==> src/rtl/branch_resolve_unit.sv <==
// Conditional-branch resolver: per-index 2-bit saturating direction predictors,
// EX-stage condition evaluation, mispredict detection and a fixed-length flush sequence.
module branch_resolve_unit #(
    parameter int         WordSize    = 32,
    parameter int         IdxBits     = 6,
    parameter logic [1:0] InitState   = 2'b01,
    parameter int         FlushCycles = 2,
    parameter int         CntW        = 16
) (
    input  logic                clk,
    input  logic                rst,
    input  logic [WordSize-1:0] if_pc,
    output logic                pred_taken,
    input  logic                ex_valid,
    input  logic [WordSize-1:0] ex_pc,
    input  logic                ex_pred_taken,
    input  logic [1:0]          branch_cond,
    input  logic [WordSize-1:0] alu_out,
    input  logic [WordSize-1:0] ex_target,
    input  logic [WordSize-1:0] ex_pc_plus4,
    output logic                act_taken,
    output logic                flush,
    output logic [WordSize-1:0] npc,
    output logic [CntW-1:0]     mispredict_cnt
);

    localparam int Depth = 2 ** IdxBits;
    localparam int FcW   = (FlushCycles > 1) ? $clog2(FlushCycles) : 1;

    typedef enum logic {
        IDLE,
        FLUSH
    } state_t;

    state_t              state_reg, state_next;
    logic [FcW-1:0]      fcnt_reg, fcnt_next;
    logic [WordSize-1:0] npc_reg, npc_next;
    logic [CntW-1:0]     mcnt_reg;
    logic [1:0]          ctr_reg [Depth];

    logic [IdxBits-1:0]  if_idx;
    logic [IdxBits-1:0]  ex_idx;
    logic                acc;
    logic                mp;
    logic                unused_bits;

    assign if_idx = if_pc[IdxBits+1:2];
    assign ex_idx = ex_pc[IdxBits+1:2];
    assign unused_bits = ^{if_pc[1:0], if_pc[WordSize-1:IdxBits+2],
                           ex_pc[1:0], ex_pc[WordSize-1:IdxBits+2]};

    // Asynchronous table read: a write on this edge is only seen next cycle.
    assign pred_taken = ctr_reg[if_idx][1];

    always_comb begin
        act_taken = 1'b0;
        case (branch_cond)
            2'b00:   act_taken = 1'b0;
            2'b01:   act_taken = (alu_out == '0);
            2'b10:   act_taken = (alu_out != '0);
            default: act_taken = alu_out[WordSize-1];
        endcase
    end

    // Branches arriving during a flush are wrong-path and are ignored entirely.
    assign flush = (state_reg == FLUSH);
    assign acc   = ex_valid & ~flush;
    assign mp    = acc & (act_taken != ex_pred_taken);

    always_ff @(posedge clk or posedge rst) begin
        if (rst) begin
            for (int i = 0; i < Depth; i++) begin
                ctr_reg[i] <= InitState;
            end
        end else if (acc) begin
            if (act_taken && (ctr_reg[ex_idx] != 2'b11)) begin
                ctr_reg[ex_idx] <= ctr_reg[ex_idx] + 2'd1;
            end else if (!act_taken && (ctr_reg[ex_idx] != 2'b00)) begin
                ctr_reg[ex_idx] <= ctr_reg[ex_idx] - 2'd1;
            end
        end
    end

    always_comb begin
        state_next = state_reg;
        fcnt_next  = fcnt_reg;
        npc_next   = npc_reg;
        case (state_reg)
            IDLE: begin
                if (mp) begin
                    state_next = FLUSH;
                    fcnt_next  = FcW'(FlushCycles - 1);
                    npc_next   = act_taken ? ex_target : ex_pc_plus4;
                end
            end
            FLUSH: begin
                if (fcnt_reg != '0) begin
                    fcnt_next = fcnt_reg - FcW'(1);
                end else begin
                    state_next = IDLE;
                end
            end
            default: state_next = IDLE;
        endcase
    end

    always_ff @(posedge clk or posedge rst) begin
        if (rst) begin
            state_reg <= IDLE;
            fcnt_reg  <= '0;
            npc_reg   <= '0;
            mcnt_reg  <= '0;
        end else begin
            state_reg <= state_next;
            fcnt_reg  <= fcnt_next;
            npc_reg   <= npc_next;
            if (mp && (mcnt_reg != '1)) begin
                mcnt_reg <= mcnt_reg + CntW'(1);
            end
        end
    end

    assign npc            = npc_reg;
    assign mispredict_cnt = mcnt_reg;

endmodule

==> config.mk <==
export PLATFORM = asap7
export DESIGN_NAME = branch_resolve_unit
export DESIGN_NICKNAME = d
export VERILOG_FILES = /design/src/rtl/branch_resolve_unit.sv
export SDC_FILE = /design/constraint.sdc
export NUM_CORES = 1
export LEC_CHECK = 0
export BUFFER_PORTS_ARGS = -buffer_cell BUFx2_ASAP7_75t_R
export CORE_ASPECT_RATIO = 0.8
export CORE_MARGIN = 2
export CORE_UTILIZATION = 25
export CORNER = WC
export DETAILED_ROUTE_END_ITERATION = 10
export GPL_TIMING_DRIVEN = 0
export HOLD_SLACK_MARGIN = 3.0
export PLACE_DENSITY_LB_ADDON = 0.25
export SKIP_LAST_GASP = 1
export SYNTH_ARGS = -nofsm -noshare
export SYNTH_HDL_FRONTEND = slang
export SYNTH_SLANG_ARGS = --single-unit
==> constraint.sdc <==
# times in ps, capacitances in fF
create_clock -name clk -period 1770 [get_ports clk]
set_clock_uncertainty 5 [all_clocks]
set_input_delay 88.5 -clock clk [delete_from_list [all_inputs] [get_ports clk]]
set_output_delay 88.5 -clock clk [all_outputs]
set_load 3 [all_outputs]
==> flow_metrics.env, run 1 <==
export IMPL_status="finished clean"
export IMPL_worst_r2r_cell_count=12
export IMPL_cts_hold_buffers=2
export IMPL_synth_area_leader_cell="DFFASRHQNx1"
export IMPL_setup_worst_path_class="reg -> reg"
export IMPL_grt_max_degree=35
export IMPL_routed_via_density=7.785
export IMPL_period_share=0.4308
export IMPL_placed_area_um2=195.6
export IMPL_synth_avg_cell_area_um2=0.1337
export IMPL_max_cap_viol_count=0
export IMPL_final_util=0.3058
export IMPL_yosys_warnings=1
export IMPL_regToRegSetupSlack_ps=1008
export IMPL_final_common_cell="BUFx2"
export IMPL_tightest_slew_ps=186.3
export IMPL_cp_arrival_ps=840
export IMPL_detail_route_antenna_nets=0
export IMPL_ir_worst_vdd_mv=0.6546
export IMPL_slew_viol_final=0
export IMPL_drc=0
export IMPL_final_setup_tns_ps=0
export IMPL_dp_cells=1812
export IMPL_cts_htree_levels=4
export IMPL_initial_utilization=0.2530
export IMPL_wl_m4_um=739
export IMPL_io_buffers=160
export IMPL_worstHoldPathCells=4
export IMPL_cts_tree="done"
export IMPL_grtUsageTotal=0.07841
export IMPL_cts_resized=0
export IMPL_die_area_um2=895.6
export IMPL_root_buffer="BUFx8"
export IMPL_diodes=0
export IMPL_worstSetupEndpointType="flop"
export IMPL_netlist_instances=1255
export IMPL_whs_ps=21.18
export IMPL_place_ws_ps=942.1
export IMPL_r2r_start="ctr_reg[112]"
export IMPL_synthTopCellsByArea="DFFASRHQNx1, AOI21x1, NAND2x1, OA211x2, OA21x2"
export IMPL_cts_buffers=17
export IMPL_num_vias=14371
export IMPL_core_area_um2=663.0
export IMPL_drt_iter0_drc=348
export IMPL_slew_headroom=0.4178
export IMPL_grt_pass1_vias=12538
export IMPL_power_density_mw_per_mm2=1872
export IMPL_grt_overflow=0
export IMPL_post_route_min_period_ps=762.5
export IMPL_clockBufferDepth=2
export IMPL_min_path_type="in -> reg"
export IMPL_leakagePower_nw=2055
export IMPL_wl_m2_um=2239
export IMPL_dr_max_layer_used="M6"
export IMPL_total_power_mw=0.3795
export IMPL_required_ps=1847
export IMPL_wl_m3_um=2535
export IMPL_dp_hpwl_um=4654
export IMPL_dr_pass1_iters=5
export IMPL_dieWidth_um=32.96
export IMPL_layout_setup_ws_ps=1008
export IMPL_cts_setup_buffers=0
export IMPL_routed_wl_um=5932
export IMPL_grt_pass1_wl_um=8307
export IMPL_synth_top_area_share=0.4022
export IMPL_clkTransAtPathRegs_ps=20
export IMPL_clock_latency_ps=123
export IMPL_critPathLaunchType="flop"
export IMPL_finalHoldViolations=0
export IMPL_finish_instance_area_um2=202.7
export IMPL_gp_congestion=0.6216
export IMPL_final_cell_mix="BUFx2, DFFASRHQNx1, TIEHIx1"
export IMPL_fin_cells=1846
export IMPL_ys_seq_area_frac=0.4022
export IMPL_area_delta_synth_final_pct=20.84
export IMPL_rr_endpoint="ctr_reg[107]"
export IMPL_holdPathEnd="npc[4]"
export IMPL_wl_per_cell_um=3.213
export IMPL_largest_register_ffs=128
export IMPL_cp_max_fo=10
export IMPL_fmax_mhz=1311
export IMPL_rsz0062_at_grt="false"
export IMPL_die_y_um=27.17
export IMPL_netlist_area_um2=167.8
export IMPL_drive_gt1_frac=0.3491
export IMPL_num_rows=85
export IMPL_yosys_register_bits=178
export IMPL_synth_distinct_cells=37
export IMPL_clock_sinks=178
export IMPL_min_delay_start="ex_target[4]"
export IMPL_finalSetupViolCount=0
export IMPL_num_io_pins=217
export IMPL_nNetsFinal=1786
[critical path: stages, from the launching register on]
cell         delay, ps
DFFASRHQNx1        114
AND2x2              48
AO21x1              35
OA221x2             49
AO32x1              48
OR5x1              100
OR2x2               51
BUFx6f              34
AOI22x1             46
BUFx3               61
BUFx2               69
NAND2x1             33
OAI21x1             22
[synth_stat cells]
cell / n
TIEHIx1: 1
NOR2x1: 31
OR5x1: 2
OR2x2: 32
OA31x2: 1
BUFx3: 12
AO22x2: 1
OA22x2: 28
OR4x1: 17
INVx3: 1
OA221x2: 1
AND2x2: 23
AOI21x1: 94
NAND2x2: 1
NAND2x1: 109
AND4x1: 11
NAND3x1: 1
BUFx4f: 6
AOI22x1: 2
OAI21x1: 43
OR3x1: 91
INVx2: 2
BUFx2: 66
AO31x2: 9
NOR3x1: 3
AND5x1: 1
OA211x2: 80
XNOR2x2: 11
OA21x2: 85
OAI22x1: 3
INVx1: 146
AND3x1: 77
OA222x2: 1
AO32x1: 1
AO21x1: 76
DFFASRHQNx1: 178
BUFx6f: 8
[layout make-up]
type | count | area [um^2]
Clock buffer | 26 | 6.430
Inverter | 149 | 6.619
Fill cell | 3163 | 460.3
Tie cell | 178 | 7.786
Sequential cell | 178 | 67.48
Timing Repair Buffer | 169 | 14.00
Clock inverter | 6 | 0.5395
Tap cell | 213 | 6.211
Multi-Input combinational cell | 835 | 85.95
Buffer | 92 | 7.727
[per-layer routing]
layer,vias to the layer above,GRT usage
M1,4879,-
M2,8057,0.1790
M3,1160,0.1394
M4,265,0.03524
M5,10,0.03388
M6,0,0
M7,-,0
[how the worst max path moves through the flow]
stage | start | to | cells past startpoint
4_1_cts | ctr_reg[120] | ctr_reg[107] | 12
3_3_place_gp | rst | ctr_reg[90] | 2
3_5_place_dp | ex_pc[2] | ctr_reg[103] | 14
6_report | ctr_reg[112] | ctr_reg[107] | 12
5_1_grt | ctr_reg[120] | ctr_reg[99] | 12
2_1_floorplan | rst | ctr_reg[0] | 1
[cells by family after synthesis]
group | Yosys count | share of synthesized area
other | 1 | 0.0002607
DFF | 178 | 0.4022
and+or+nand+nor | 399 | 0.2131
AOI/OAI and AO/OA | 425 | 0.2887
xor gates and xnor gates | 11 | 0.01052
buffers and inverters | 241 | 0.08525
[report_power, final]
part	switching [mW]	leakage [nW]	internal, mW
clock network	0.0396	145	0.0609
registers	0.0240	478	0.123
logic	0.0723	1430	0.0579
Note: power is estimated with default switching activity, not from simulation.
==> run 2: changes to the inputs <==
- ABC_AREA: unset -> 1
- clock period: 1770 -> 790 ps (I/O delays scaled with it)
==> run 2 against run 1 <==
Compared with the run above: combinational power is 140% higher; total power rose by 110%; wire length rose by 1.5%; maximum frequency is 16% higher; critical path depth rose by 4; design area is 16% higher; synthesized cell count up 25%; utilization is 0.30 points higher; sequential power rose by 65%; worst setup slack got worse by 870 ps; critical path type unchanged; critical endpoint is now ctr_reg[92]; largest cell class unchanged; largest power group is now combinational logic.
==> flow_metrics.env, run 2 <==
export IMPL_cp_depth=16
export IMPL_nNetsFinal=2192
export IMPL_routed_via_density=6.834
export IMPL_core_area_um2=760.2
export IMPL_initial_utilization=0.2532
export IMPL_leakagePower_nw=2543
export IMPL_drive_gt1_frac=0.2833
export IMPL_finalSetupViolCount=0
export IMPL_io_buffers=162
export IMPL_wl_per_cell_um=2.659
export IMPL_worstSetupEndpointType="flop"
export IMPL_final_cell_mix="BUFx2, OAI21x1, INVx1"
export IMPL_slew_viol_final=0
export IMPL_placed_area_um2=220.5
export IMPL_dr_pass1_iters=3
export IMPL_synth_common_cells="OAI21x1, INVx1, DFFASRHQNx1, NOR2x1, NAND2x1"
export IMPL_cp_startpoint="ctr_reg[79]"
export IMPL_cp_common_cell="NAND2x1"
export IMPL_dp_hpwl_um=4521
export IMPL_critPathMaxStageDelay_ps=109
export IMPL_setup_worst_path_class="reg -> reg"
export IMPL_yosys_warnings=1
export IMPL_grt_max_degree=50
export IMPL_finish_instance_area_um2=234.7
export IMPL_cts_htree_levels=4
export IMPL_internal_power_mw=0.4819
export IMPL_cts_tree="done"
export IMPL_drt_iter0_drc=203
export IMPL_diodes=0
export IMPL_cpMaxStageDelayCell="DFFASRHQNx1"
export IMPL_yosysMostFrequentCell="OAI21x1"
export IMPL_p_sw_frac=0.3905
export IMPL_required_ps=866
export IMPL_period_share=0.8286
export IMPL_synthFlopType="DFFASRHQNx1"
export IMPL_max_cap_viol_count=0
export IMPL_cp_arrival_ps=730
export IMPL_critPathLaunchType="flop"
export IMPL_synth_distinct_cells=32
export IMPL_grt_overflow=0
export IMPL_fmax_mhz=1528
export IMPL_path_delay_family="simple AND/OR/NAND/NOR gates"
export IMPL_num_rows=91
export IMPL_netlist_area_um2=192.5
export IMPL_status="finished clean"
export IMPL_synth_area_leader_cell="DFFASRHQNx1"
export IMPL_worst_path_buf_inv=4
export IMPL_clockBufferDepth=2
export IMPL_dieWidth_um=35.02
export IMPL_clock_sinks=178
export IMPL_detail_route_antenna_nets=0
export IMPL_power_frac_seq=0.305
export IMPL_ys_seq_area_frac=0.3505
export IMPL_yosys_register_bits=178
export IMPL_routed_wl_um=6022
export IMPL_power_density_mw_per_mm2=3387
export IMPL_die_y_um=28.82
export IMPL_whs_ps=11.41
export IMPL_die_area_mm2=0.001009
export IMPL_largest_register_ffs=128
export IMPL_p_switching_mw=0.3104
export IMPL_ir_worst_vdd_mv=1.457
export IMPL_power_frac_comb=0.406
export IMPL_worst_r2r_cell_count=16
export IMPL_grtUsageTotal=0.07158
export IMPL_grt_busiest_layer="M2"
export IMPL_post_route_min_period_ps=654.6
export IMPL_cp_cell_sequence="INVx1 > NOR2x1 > NOR2x1 > NAND2x1 > AND2x2 > AOI21x1 > INVx1 > NAND2x1 > NOR2x1 > NAND2x1 > OAI21x1 > AOI21x1 > BUFx6f > BUFx4f > NAND2x1 > OAI21x1"
export IMPL_grt_pass1_vias=14016
export IMPL_synth_top_area_share=0.3505
export IMPL_root_buffer="BUFx8"
export IMPL_clock_latency_ps=121
export IMPL_grtUsagem2=0.1720
export IMPL_area_delta_synth_final_pct=21.93
export IMPL_cts_buffers=17
export IMPL_min_path_type="in -> async"
export IMPL_r2r_start="ctr_reg[79]"
export IMPL_slew_headroom=0.2292
export IMPL_finalHoldViolations=0
export IMPL_num_io_pins=217
export IMPL_synthTopCellsByArea="DFFASRHQNx1, OAI21x1, NOR2x1, INVx1, NAND2x1"
export IMPL_rsz0062_at_grt="false"
export IMPL_final_util=0.3087
export IMPL_tightest_slew_ps=246.7
export IMPL_clkPwrFrac=0.290
export IMPL_final_common_cell="BUFx2"
export IMPL_num_vias=15480
export IMPL_netlist_instances=1566
export IMPL_cp_max_fo=10
export IMPL_m3_usage=0.1358
export IMPL_clkTransAtPathRegs_ps=20
export IMPL_use_m4=0.01831
export IMPL_total_power_mw=0.7948
export IMPL_drc=0
export IMPL_gp_congestion=0.5856
export IMPL_grt_pass1_wl_um=8722
export IMPL_async_reset_ff_frac=1.000
export IMPL_synth_avg_cell_area_um2=0.1229
[run 2: final cells by class]
type | count | area [um^2]
fill | 3699 | 525.5
buffer | 83 | 9.229
tap | 228 | 6.648
inverter | 300 | 13.30
tie | 178 | 7.786
sequential | 178 | 67.48
multi-input combinational | 1004 | 102.5
clock buffer | 24 | 6.517
clock inverter | 6 | 0.5249
timing repair buffer | 264 | 20.70
[run 2: path summary, 6_finish.rpt]
kind | to | slack (ps)
max | ctr_reg[92] | 135
min | mispredict_cnt[14] | 11
max reg2reg | ctr_reg[92] | 135
min reg2reg | ctr_reg[118] | 92
max in group asynchronous | ctr_reg[70] | 600
min in group clk | npc[9] | 23
[run 2: timing repair]
item / in CTS / in global routing
setup buffers: 0 / 0
endpoints found under the hold margin: 137 / 0
resized for setup: 0 / 0
hold buffers: 98 / 0
[run 2: worst min-delay path, stage by stage]
cell and delay, ps:
BUFx2 24, BUFx2 27, BUFx2 32, INVx6 15, BUFx24 37
[run 2: per-layer routing]
metal | wire, um | vias up | share of wire
M3 | 2739 | 872 | 0.45
M7 | 0 | - | 0
M1 | - | 5641 | -
M6 | 0 | 0 | 0
M2 | 2498 | 8763 | 0.41
M5 | 320 | 0 | 0.053
M4 | 463 | 204 | 0.077
[run 2: cells by family after synthesis]
| kind of cell | count (synthesis) | share of synthesized area |
|---|---|---|
| compound gates | 485 | 0.2747 |
| xor+xnor | 15 | 0.01250 |
| buf+inv | 383 | 0.1166 |
| flops | 178 | 0.3505 |
| other cells | 1 | 0.0002272 |
| simple gates | 504 | 0.2454 |
[run 2: power groups by stage]
stage / logic, mW / clock network, mW / registers (mW)
after CTS: 0.325 / 0.235 / 0.242
after floorplan: 0.243 / 0 / 0.241
final: 0.323 / 0.230 / 0.242
after detailed placement: 0.317 / 0 / 0.245
after global placement: 0.313 / 0 / 0.246
after global routing: 0.339 / 0.242 / 0.245
[run 2: metrics by stage]
| stage | std cells | setup WS [ps] | setup TNS, ps |
|---|---|---|---|
| after floorplan | 1743 | 116.5 | 0 |
| after global placement | 2133 | -153.5 | -9064 |
| after detailed placement | 2137 | 46.55 | 0 |
| after CTS | 2265 | 136.1 | 0 |
| after global routing | 2265 | 108.6 | 0 |
| final | 2265 | 135.4 | 0 |
